$ cat config.mk
export PLATFORM = asap7
export DESIGN_NAME = gcd_client_arbiter
export DESIGN_NICKNAME = d
export VERILOG_FILES = /design/src/rtl/gcd_arb_pkg.sv /design/src/rtl/fifo.sv /design/src/rtl/gcd_client_arbiter_gcd_rr_pick.sv /design/src/rtl/gcd_client_arbiter.sv
export SDC_FILE = /design/constraint.sdc
export NUM_CORES = 1
export LEC_CHECK = 0
export ABC_AREA = 1
export BUFFER_PORTS_ARGS = -buffer_cell BUFx2_ASAP7_75t_R
export CORE_ASPECT_RATIO = 0.75
export CORE_MARGIN = 1
export CORE_UTILIZATION = 47
export CORNER = BC
export CTS_BUF_LIST = BUFx8_ASAP7_75t_R
export CTS_CLUSTER_SIZE = 25
export DETAILED_ROUTE_END_ITERATION = 8
export PLACE_DENSITY = 0.85
export SLEW_MARGIN = 15
export SYNTH_ARGS = -nofsm -noshare
export SYNTH_HDL_FRONTEND = slang
export SYNTH_HIERARCHICAL = 1
export SYNTH_MINIMUM_KEEP_SIZE = 0
export SYNTH_SLANG_ARGS = --single-unit
$ cat constraint.sdc
# times in ps, capacitances in fF
create_clock -name clk -period 482 [get_ports clk]
set_input_delay 24.1 -clock clk [delete_from_list [all_inputs] [get_ports clk]]
set_output_delay 24.1 -clock clk [all_outputs]
set_load 3 [all_outputs]
$ cat src/rtl/gcd_arb_pkg.sv
// Shared types and default sizing for the GCD client arbiter.
// Default-config widths are exported here; the top re-derives them from its own parameters.
package gcd_arb_pkg;
  localparam int GCD_ARB_M_DEF = 4;
  localparam int GCD_ARB_D_DEF = 8;
  localparam int GCD_ARB_W_DEF = 32;
  localparam int ID_W  = $clog2(GCD_ARB_M_DEF);
  localparam int CNT_W = $clog2(GCD_ARB_D_DEF + 1);
  typedef logic [ID_W-1:0] client_id_t;
endpackage

$ cat src/rtl/fifo.sv
// Synchronous FIFO with occupancy count; no bypass between push and pop.
// Callers must not push when full or pop when empty.
module fifo #(
  parameter int WIDTH = 2,
  parameter int DEPTH = 8
) (
  input  logic                       clk,
  input  logic                       reset,
  input  logic                       push,
  input  logic [WIDTH-1:0]           din,
  input  logic                       pop,
  output logic [WIDTH-1:0]           dout,
  output logic                       full,
  output logic                       empty,
  output logic [$clog2(DEPTH+1)-1:0] count
);
  localparam int PTR_W = $clog2(DEPTH);
  localparam int CW    = $clog2(DEPTH+1);

  logic [WIDTH-1:0] r_mem [DEPTH];
  logic [PTR_W-1:0] r_wp, r_rp;
  logic [CW-1:0]    r_cnt;
  logic             w_push, w_pop;

  assign w_push = push & ~full;
  assign w_pop  = pop & ~empty;
  assign full   = (r_cnt == CW'(DEPTH));
  assign empty  = (r_cnt == '0);
  assign count  = r_cnt;
  assign dout   = r_mem[r_rp];

  always_ff @(posedge clk or posedge reset) begin
    if (reset) begin
      r_wp  <= '0;
      r_rp  <= '0;
      r_cnt <= '0;
    end else begin
      if (w_push) r_wp <= r_wp + 1'b1;
      if (w_pop)  r_rp <= r_rp + 1'b1;
      if (w_push & ~w_pop)      r_cnt <= r_cnt + 1'b1;
      else if (~w_push & w_pop) r_cnt <= r_cnt - 1'b1;
    end
  end

  always_ff @(posedge clk) begin
    if (w_push) r_mem[r_wp] <= din;
  end
endmodule

$ cat src/rtl/gcd_client_arbiter_gcd_rr_pick.sv
// Combinational round-robin picker: first valid index at or after ptr, wrapping mod M.
module gcd_rr_pick #(
  parameter int M    = 4,
  parameter int ID_W = 2
) (
  input  logic [M-1:0]    valid,
  input  logic [ID_W-1:0] ptr,
  output logic            any,
  output logic [ID_W-1:0] grant
);
  logic [ID_W-1:0] w_idx;

  // Walk from the farthest offset back to ptr so the nearest valid wins.
  always_comb begin
    any   = 1'b0;
    grant = '0;
    w_idx = '0;
    for (int k = M-1; k >= 0; k--) begin
      w_idx = ID_W'((int'(ptr) + k) % M);
      if (valid[w_idx]) begin
        any   = 1'b1;
        grant = w_idx;
      end
    end
  end
endmodule

$ cat src/rtl/gcd_client_arbiter.sv
// Round-robin M-client front end for a shared GCD stream; a tag FIFO routes in-order results back.
// Define GCD_ARB_STATS_EN to add the saturating stall_cycles counter output.
module gcd_client_arbiter
  import gcd_arb_pkg::*;
#(
  parameter int W = GCD_ARB_W_DEF,
  parameter int M = GCD_ARB_M_DEF,
  parameter int D = GCD_ARB_D_DEF
) (
  input  logic                     clk,
  input  logic                     reset,
  input  logic [M-1:0]             client_req_val,
  input  logic [M*W-1:0]           client_req_bits_A,
  input  logic [M*W-1:0]           client_req_bits_B,
  output logic [M-1:0]             client_req_rdy,
  output logic                     gcd_req_val,
  output logic [W-1:0]             gcd_req_bits_A,
  output logic [W-1:0]             gcd_req_bits_B,
  input  logic                     gcd_req_rdy,
  input  logic                     gcd_resp_val,
  input  logic [W-1:0]             gcd_resp_bits_data,
  output logic                     gcd_resp_rdy,
  output logic [M-1:0]             client_resp_val,
  output logic [W-1:0]             client_resp_bits_data,
  input  logic [M-1:0]             client_resp_rdy,
  output logic [$clog2(D+1)-1:0]   outstanding,
`ifdef GCD_ARB_STATS_EN
  output logic [31:0]              stall_cycles,
`endif
  output logic                     err_orphan
);
  localparam int LID_W  = $clog2(M);
  localparam int LCNT_W = $clog2(D+1);

  logic [LID_W-1:0]  r_ptr;
  logic [LID_W-1:0]  w_grant, w_head;
  logic              w_any, w_full, w_empty;
  logic              w_req_fire, w_resp_fire;
  logic [LCNT_W-1:0] w_count;
  logic              r_err_orphan;

  gcd_rr_pick #(.M(M), .ID_W(LID_W)) u_pick (
    .valid (client_req_val),
    .ptr   (r_ptr),
    .any   (w_any),
    .grant (w_grant)
  );

  fifo #(.WIDTH(LID_W), .DEPTH(D)) u_tag_fifo (
    .clk   (clk),
    .reset (reset),
    .push  (w_req_fire),
    .din   (w_grant),
    .pop   (w_resp_fire),
    .dout  (w_head),
    .full  (w_full),
    .empty (w_empty),
    .count (w_count)
  );

  assign gcd_req_val    = w_any & ~w_full & ~reset;
  assign gcd_req_bits_A = w_any ? client_req_bits_A[int'(w_grant)*W +: W] : '0;
  assign gcd_req_bits_B = w_any ? client_req_bits_B[int'(w_grant)*W +: W] : '0;
  assign w_req_fire     = gcd_req_val & gcd_req_rdy;

  assign gcd_resp_rdy          = ~w_empty & client_resp_rdy[w_head] & ~reset;
  assign w_resp_fire           = gcd_resp_val & gcd_resp_rdy;
  assign client_resp_bits_data = gcd_resp_bits_data;
  assign outstanding           = w_count;
  assign err_orphan            = r_err_orphan;

  always_comb begin
    client_req_rdy = '0;
    if (w_req_fire) client_req_rdy[w_grant] = 1'b1;
  end

  always_comb begin
    client_resp_val = '0;
    if (gcd_resp_val & ~w_empty & ~reset) client_resp_val[w_head] = 1'b1;
  end

  always_ff @(posedge clk or posedge reset) begin
    if (reset) begin
      r_ptr        <= '0;
      r_err_orphan <= 1'b0;
    end else begin
      if (w_req_fire)
        r_ptr <= (w_grant == LID_W'(M-1)) ? '0 : w_grant + 1'b1;
      if (gcd_resp_val & w_empty) r_err_orphan <= 1'b1;
    end
  end

`ifdef GCD_ARB_STATS_EN
  logic [31:0] r_stall_cycles;
  assign stall_cycles = r_stall_cycles;

  always_ff @(posedge clk or posedge reset) begin
    if (reset)
      r_stall_cycles <= '0;
    else if ((|client_req_val) & ~w_req_fire & ~(&r_stall_cycles))
      r_stall_cycles <= r_stall_cycles + 1'b1;
  end
`endif
endmodule

==> results.toml, run 1 <==
[global_route]
grt_pass1_vias = 7379
grt_overflow = 0
grt_max_degree = 133
grt_usage = 0.132
grt_pass1_wl_mm = 3.95

[route]
wire_per_inst_microns = 2.27
drtIter0Drc = 119
ant_nets = 0
drcViolationCount = 0
drt-pass1-iter-count = 4
vias = 7840
avgViaCountPerCell = 6.78
wl_mm = 2.62

[sta]
rsz0062_at_grt = "false"
fmax_ghz = 2.09
relSlewSlack = 0.0426
slew_violations = 0
finalSetupTns_ps = 0
min_period_ps = 478
finalClockSkew_ps = 1.79
worst_pin_slew_ps = 306
finalCritPeriodShare = 0.992
final-hold-violation-count = 0
finalSetupViolCount = 0

[floorplanning]
die_area_sq_um = 235
num_rows = 42
die_w_microns = 17.4
io_pins = 411
dieHeight_microns = 13.5
core_sq_um = 173
initial_utilization = 0.480

[clock_tree]
htree_levels = 2
ctsHoldBuffers = 1
clk_pin_slew_ps = 11
clk_latency_ps = 36
cts-root-buf = "BUFx8"
cts_resized = 0
cts_tree = "done"
cts_buffers = 5
post-cts-setup-buffer-count = 0
clk_path_buf_depth = 2
cts.sink_count = 29

[setup_path]
critical-path-top-delay-family = "buffers and inverters"
required_ps = 458
path_max_fanout = 95
cp_slowest_stage_delay_ps = 55
path_buf_inv = 5
crit_chain = "INVx1 -> INVx1 -> NAND2x1 -> AOI21x1 -> NOR2x1 -> OAI21x1 -> NAND2x1 -> NAND2x2 -> BUFx6f -> BUFx16f -> AND2x2 -> OAI21x1 -> AOI21x1 -> BUFx2"
worstSetupEndpointType = "output pin"
critPathSlowestCell = "INVx1"
crit_type = "reg -> out"
startpoint_type = "register"
crit_arrival_ps = 454

[layout]
drive_gt1_frac = 0.606
layout_commonest_cell = "BUFx2"
fillers = 957
layout-area-overhead-vs-synth_pct = 27.1
final_net_count = 1373
fin_util = 0.610
final_cell_mix = "BUFx2 (347), AND2x2 (264), OAI21x1 (161)"
antenna_cells = 0

[synthesis]
synthCells = 783
synth_area_leaders = "AND2x2 (28%), OAI21x1 (23%), AOI21x1 (10%), DFFASRHQNx1 (5.9%), DFFHQNx1 (5.6%)"
syn_area_per_cell_sq_um = 0.106
ys_warn_count = 34
synth_top_area_cell = "AND2x2"
syn_area_sq_um = 83.1
yosysTopAreaCellShare = 0.278
synth-seq-area-share = 0.115
yosysUniqueCellTypes = 31
ys_seq_elements = 29

[outcome]
status = "complete, no violations"

[placed_design]
hpwl_mm = 2.21
io_buffers = 346
gp_congestion = 0.614

[flow_run]
maxCapViolCount = 0

[hold_path]
hold_class = "in -> reg"
[routing by layer]
layer	share of wire	GRT usage	wire (microns)	vias to the layer above
M1	-	-	-	3065
M2	0.32	0.276	841	3877
M3	0.41	0.228	1060	617
M4	0.16	0.0680	420	261
M5	0.11	0.0768	281	16
M6	0.0057	0.00828	15	4
M7	0	0	0	-
[stage by stage]
stage / area [sq um] / worst slack (ps) / hold slack, ps / cells
after floorplan: 83.6 / 126 / 13.6 / 794
after global placement: 104 / 83.0 / 40.0 / 1147
after detailed placement: 104 / 74.8 / 39.9 / 1147
after CTS: 105 / 63.7 / 2.10 / 1156
after global routing: 106 / 15.1 / 2.59 / 1157
final: 106 / 3.73 / 2.28 / 1157
[flip-flops by register name, summed over array words and instances (netlist names)]
register / cells
r_ptr: 2
u_tag_fifo/r_rp: 3
u_tag_fifo/count: 4
u_tag_fifo/r_mem: 16
err_orphan: 1
u_tag_fifo/r_wp: 3
[layout make-up]
cell class	count	area [sq um]	share of cell area
well taps	84	2.45	0.0232
clock buffers	5	0.875	0.00828
multi-input cells	622	63.1	0.597
tie cells	13	0.569	0.00538
flip-flops and latches	29	9.59	0.0908
inverters	43	2.04	0.0193
clock inverters	3	0.262	0.00248
repair buffers	358	26.8	0.253
[synthesized netlist by cell type, drive strengths merged]
master	number
AND2	264
OAI21	161
BUF	87
AOI21	72
INV	43
AO21	39
NAND2	38
NOR2	21
DFFHQN	16
DFFASRHQN	13
XOR2	10
AND3	6
NAND3	6
NOR3	2
TIEHI	2
FA	1
OR5	1
XNOR2	1
[kinds of logic after synthesis]
logic type,after synthesis,synth area share
adder cells (fa/ha/maj),1,0.00246
flip-flops,29,0.115
AND/OR/NAND/NOR,338,0.367
buffers and inverters,130,0.124
AO/OA/AOI/OAI,272,0.368
XOR/XNOR,11,0.0216
other,2,0.00105
[path summary, 6_finish.rpt]
check	slack, ps	start	cells after the start	end
setup / recovery	4	r_ptr[0]$_DFFE_PP0P_	14	gcd_req_bits_B[23]
hold / removal	2	gcd_resp_val	2	err_orphan$_DFFE_PP0P_
setup reg to reg	50	r_ptr[0]$_DFFE_PP0P_	12	u_tag_fifo/r_mem[5][0]$_DFFE_PP_
hold reg to reg	43	u_tag_fifo/r_mem[3][1]$_DFFE_PP_	2	u_tag_fifo/r_mem[3][1]$_DFFE_PP_
max in group asynchronous	444	reset	3	u_tag_fifo/r_wp[0]$_DFFE_PP0P_
min in group asynchronous	7	reset	3	r_ptr[1]$_DFFE_PP0P_
Power of run 1 is not shown: default switching activity piles up to over one toggle a cycle in this logic, so the estimate is an artifact.
==> run 2: changes to the inputs <==
--- a/config.mk
+++ b/config.mk
@@ -6,8 +6,7 @@
 export NUM_CORES = 1
 export LEC_CHECK = 0
 export ABC_AREA = 1
-export BUFFER_PORTS_ARGS = -buffer_cell BUFx2_ASAP7_75t_R
-export CORE_ASPECT_RATIO = 0.75
+export BUFFER_PORTS_ARGS = -buffer_cell BUFx4_ASAP7_75t_R
 export CORE_MARGIN = 1
 export CORE_UTILIZATION = 47
 export CORNER = BC
==> results.toml, run 2 (same netlist as run 1, synthesis figures left out) <==
[route]
drtIter0Drc = 89
drcViolationCount = 0
wire_per_inst_microns = 2.43
vias = 7816
ant_nets = 0
wl_mm = 2.84
avgViaCountPerCell = 6.70
drt-pass1-iter-count = 3

[outcome]
status = "complete, no violations"

[layout]
layout-area-overhead-vs-synth_pct = 39.2
drive_gt1_frac = 0.605
final_net_count = 1371
regMostFlops = "u_tag_fifo/r_mem"
largest_reg_flops = 16
fin_util = 0.675
layout_commonest_cell = "BUFx4"
antenna_cells = 0
final_cell_mix = "BUFx4 (346), AND2x2 (264), OAI21x1 (161)"

[setup_path]
reg2regPathDepth = 17
crit_arrival_ps = 392
crit_chain = "INVx1 -> BUFx3 -> NAND2x1 -> INVx1 -> OAI21x1 -> NAND2x1 -> INVx1 -> OAI21x1 -> NAND2x1 -> NAND2x2 -> BUFx6f -> AND2x2 -> OAI21x1 -> AOI21x1 -> BUFx4"
critical-path-top-delay-family = "buffers and inverters"
cp_slowest_stage_delay_ps = 42
cp.depth = 15
critPathSlowestCell = "AND2x2"
path_buf_inv = 6
crit_start = "r_ptr[0]$_DFFE_PP0P_"
rr_startpoint = "r_ptr[0]$_DFFE_PP0P_"
worstSetupEndpointType = "output pin"
crit_type = "reg -> out"
required_ps = 458
startpoint_type = "register"
path_max_fanout = 132

[floorplanning]
dieHeight_microns = 15.3
num_rows = 48
io_pins = 411
initial_utilization = 0.485
core_sq_um = 171
die_area_sq_um = 234
die_w_microns = 15.3

[sta]
slew_violations = 0
whs_ps = 6.33
fmax_ghz = 2.40
relSlewSlack = 0.498
finalClockSkew_ps = 2.06
worst_pin_slew_ps = 161
rsz0062_at_grt = "false"
finalSetupTns_ps = 0
fin_ws_ps = 65.5
min_period_ps = 417
finalCritPeriodShare = 0.864
finalSetupViolCount = 0
final-hold-violation-count = 0

[placed_design]
io_buffers = 346
gp_congestion = 0.631
hpwl_mm = 2.38
pre_cts_slack_ps = 99.6

[global_route]
grt_overflow = 0
grt_pass1_wl_mm = 4.17
grt_pass1_vias = 7441
grt_usage = 0.144
grt_max_degree = 133

[clock_tree]
clk_path_buf_depth = 2
cts.sink_count = 29
cts_tree = "done"
clk_pin_slew_ps = 11
post-cts-setup-buffer-count = 0
cts_resized = 0
ctsHoldBuffers = 1
clk_latency_ps = 36
htree_levels = 2
cts-root-buf = "BUFx8"
cts_buffers = 5

[hold_path]
min_path_cells = 2
min_from = "gcd_resp_val"
hold_class = "in -> reg"

[flow_run]
maxCapViolCount = 0
[run 2: worst paths after layout]
check,slack [ps],end
setup / recovery,65,gcd_req_bits_B[29]
hold / removal,6,err_orphan$_DFFE_PP0P_
setup reg to reg,99,u_tag_fifo/count[2]$_DFFE_PP0P_
hold reg to reg,44,u_tag_fifo/r_mem[5][1]$_DFFE_PP_
max in group asynchronous,445,u_tag_fifo/r_rp[0]$_DFFE_PP0P_
min in group asynchronous,8,err_orphan$_DFFE_PP0P_
[run 2: layer usage]
layer / wire (microns) / GRT usage
M5: 340 / 0.0907
M4: 440 / 0.0783
M7: 0 / 0
M6: 4 / 0.00359
M3: 1200 / 0.269
M2: 848 / 0.272
[run 2: layout make-up]
class / count / area (sq um)
flip-flops and latches: 29 / 9.59
well taps: 96 / 2.80
repair buffers: 356 / 36.5
multi-input cells: 622 / 63.1
clock inverters: 3 / 0.262
fillers: 1005 / 55.7
clock buffers: 5 / 0.875
tie cells: 13 / 0.569
inverters: 43 / 2.04
[run 2: worst reg2reg max path, stage by stage (launching register included)]
cell	delay, ps
DFFASRHQNx1	39
INVx1	23
BUFx3	31
NAND2x1	18
OAI21x1	15
OR5x1	41
INVx2	15
NOR3x2	15
NAND2x1	26
INVx1	16
INVx1	11
AOI21x1	16
NAND2x1	20
FAx1	25
INVx1	14
OAI21x1	10
NAND2x1	10
XOR2x2	25
[run 2: through the flow]
step,area (sq um),instances
floorplan,83.6,794
detailed placement,115,1158
global route,116,1167
global placement,115,1158
finish,116,1167
CTS,116,1167
Power of run 2 is left out for the same reason.
==> run 3: changes to the inputs <==
--- a/config.mk
+++ b/config.mk
@@ -8,12 +8,11 @@
 export ABC_AREA = 1
 export BUFFER_PORTS_ARGS = -buffer_cell BUFx4_ASAP7_75t_R
 export CORE_MARGIN = 1
-export CORE_UTILIZATION = 47
+export CORE_UTILIZATION = 46
 export CORNER = BC
-export CTS_BUF_LIST = BUFx8_ASAP7_75t_R
 export CTS_CLUSTER_SIZE = 25
 export DETAILED_ROUTE_END_ITERATION = 8
-export PLACE_DENSITY = 0.85
+export PLACE_DENSITY = 0.84
 export SLEW_MARGIN = 15
 export SYNTH_ARGS = -nofsm -noshare
 export SYNTH_HDL_FRONTEND = slang
==> results.toml, run 3 (same netlist as run 1, synthesis figures left out) <==
[floorplanning]
die_area_sq_um = 238
die_w_microns = 15.4
initial_utilization = 0.469
dieHeight_microns = 15.4
num_rows = 49
io_pins = 411
core_sq_um = 177

[route]
ant_nets = 0
m2Wirelength_microns = 921
m4_length_microns = 553
wl_m3_mm = 1.10
drt-pass1-iter-count = 5
wire_per_inst_microns = 2.43
drtIter0Drc = 126
drcViolationCount = 0
wl_mm = 2.84
vias = 7844
avgViaCountPerCell = 6.72

[placed_design]
gp_congestion = 0.639
dp.cells = 1159
pre_cts_slack_ps = 76.8
hpwl_mm = 2.37
io_buffers = 346

[sta]
fin_ws_ps = 41.0
finalCritPeriodShare = 0.915
worst_pin_slew_ps = 174
slew_violations = 0
min_period_ps = 441
finalSetupTns_ps = 0
relSlewSlack = 0.455
finalClockSkew_ps = 2.34
rsz0062_at_grt = "false"
finalSetupViolCount = 0
fmax_ghz = 2.27
final-hold-violation-count = 0

[layout]
drive_gt1_frac = 0.605
layout_commonest_cell = "BUFx4"
final_cell_mix = "BUFx4 (351), AND2x2 (264), OAI21x1 (161)"
regMostFlops = "u_tag_fifo/r_mem"
stdcell_count = 1168
fin_util = 0.655
antenna_cells = 0
layout-area-overhead-vs-synth_pct = 39.6
final_net_count = 1370
largest_reg_flops = 16
fillers = 997

[hold_path]
min_from = "gcd_resp_val"
hold_class = "in -> reg"
min_path_cells = 2
min_delay_worst_endpoint = "err_orphan$_DFFE_PP0P_"

[setup_path]
critPathSlowestCell = "INVx1"
crit_chain = "INVx1 -> INVx1 -> NAND2x1 -> AOI21x1 -> NOR2x1 -> OAI21x1 -> NAND2x1 -> NAND2x2 -> BUFx6f -> AND2x2 -> OAI21x1 -> AOI21x1 -> BUFx4"
critical-path-top-delay-family = "buffers and inverters"
crit_type = "reg -> out"
path_buf_inv = 4
rr_startpoint = "r_ptr[0]$_DFFE_PP0P_"
crit_arrival_ps = 417
worstSetupEndpointType = "output pin"
reg2reg_slack_ps = 68
required_ps = 458
startpoint_type = "register"
timing.rr.end = "u_tag_fifo/count[2]$_DFFE_PP0P_"
reg2regPathDepth = 17
cp_slowest_stage_delay_ps = 55
path_max_fanout = 132

[clock_tree]
cts_resized = 0
clk_latency_ps = 40
cts.sink_count = 29
cts_buffers = 5
htree_levels = 2
cts_tree = "done"
clk_pin_slew_ps = 15
cts-root-buf = "BUFx4"
clk_path_buf_depth = 2

[global_route]
grt_overflow = 0
grt_max_degree = 133
grt_pass1_wl_mm = 4.21
grt_usage = 0.140
grt_pass1_vias = 7261

[flow_run]
maxCapViolCount = 0

[outcome]
status = "complete, no violations"
## run 3: cell count changes in the layout (fill, tap and decap cells not counted)
cell	change
BUFx4	+5
BUFx8	-5
BUFx12	+2
BUFx3	-2
BUFx24	+1
BUFx6f	+1
INVx3	-1
INVx4	-1
INVx5	-1
## run 3: through the flow
stage | hold WS [ps] | area, sq um
6_report | 2.19 | 116
5_1_grt | 1.36 | 116
4_1_cts | 2.07 | 116
3_5_place_dp | 39.5 | 115
3_3_place_gp | 39.8 | 115
2_1_floorplan | 13.6 | 83.6
## run 3: repair_timing
item,4_1_cts,5_1_grt
endpoints found under the hold margin,3,0
setup buffers,0,0
hold buffers,1,0
## run 3: worst max path at each step
stage / from / endpoint / slack (ps) / cells after the start
CTS: r_ptr[0]$_DFFE_PP0P_ / gcd_req_bits_B[7] / 44 / 14
finish: r_ptr[0]$_DFFE_PP0P_ / gcd_req_bits_B[7] / 41 / 13
detailed placement: r_ptr[0]$_DFFE_PP0P_ / u_tag_fifo/count[2]$_DFFE_PP0P_ / 77 / 17
global placement: r_ptr[0]$_DFFE_PP0P_ / u_tag_fifo/count[2]$_DFFE_PP0P_ / 82 / 17
global route: r_ptr[0]$_DFFE_PP0P_ / gcd_req_bits_B[7] / 25 / 14
floorplan: r_ptr[0]$_DFFE_PP0P_ / u_tag_fifo/count[2]$_DFFE_PP0P_ / 126 / 17
## run 3: final cells by class
| cell class | instances | area, sq um | area share |
|---|---|---|---|
| tap | 98 | 2.86 | 0.0246 |
| timing repair buffer | 355 | 36.4 | 0.314 |
| inverter | 43 | 2.04 | 0.0176 |
| clock buffer | 8 | 1.41 | 0.0122 |
| multi-input combinational | 622 | 63.1 | 0.544 |
| sequential | 29 | 9.59 | 0.0827 |
| tie | 13 | 0.569 | 0.00490 |
## run 3: layer usage
layer	part of all wire	track usage	vias up
M7	0	0	-
M6	0.0056	0.00820	2
M5	0.090	0.0668	16
M4	0.19	0.119	256
M3	0.39	0.230	624
M2	0.32	0.279	3887
M1	-	-	3059
## run 3: worst register-to-register path, delay by kind of cell (launching register included)
family / cells / stage delay [ps]
and+or+nand+nor: 7 / 137
xor gates and xnor gates: 1 / 25
adders and majority gates: 1 / 27
buffers and inverters: 6 / 144
DFF: 1 / 40
AOI/OAI and AO/OA: 2 / 27
Power of run 3 is left out for the same reason.
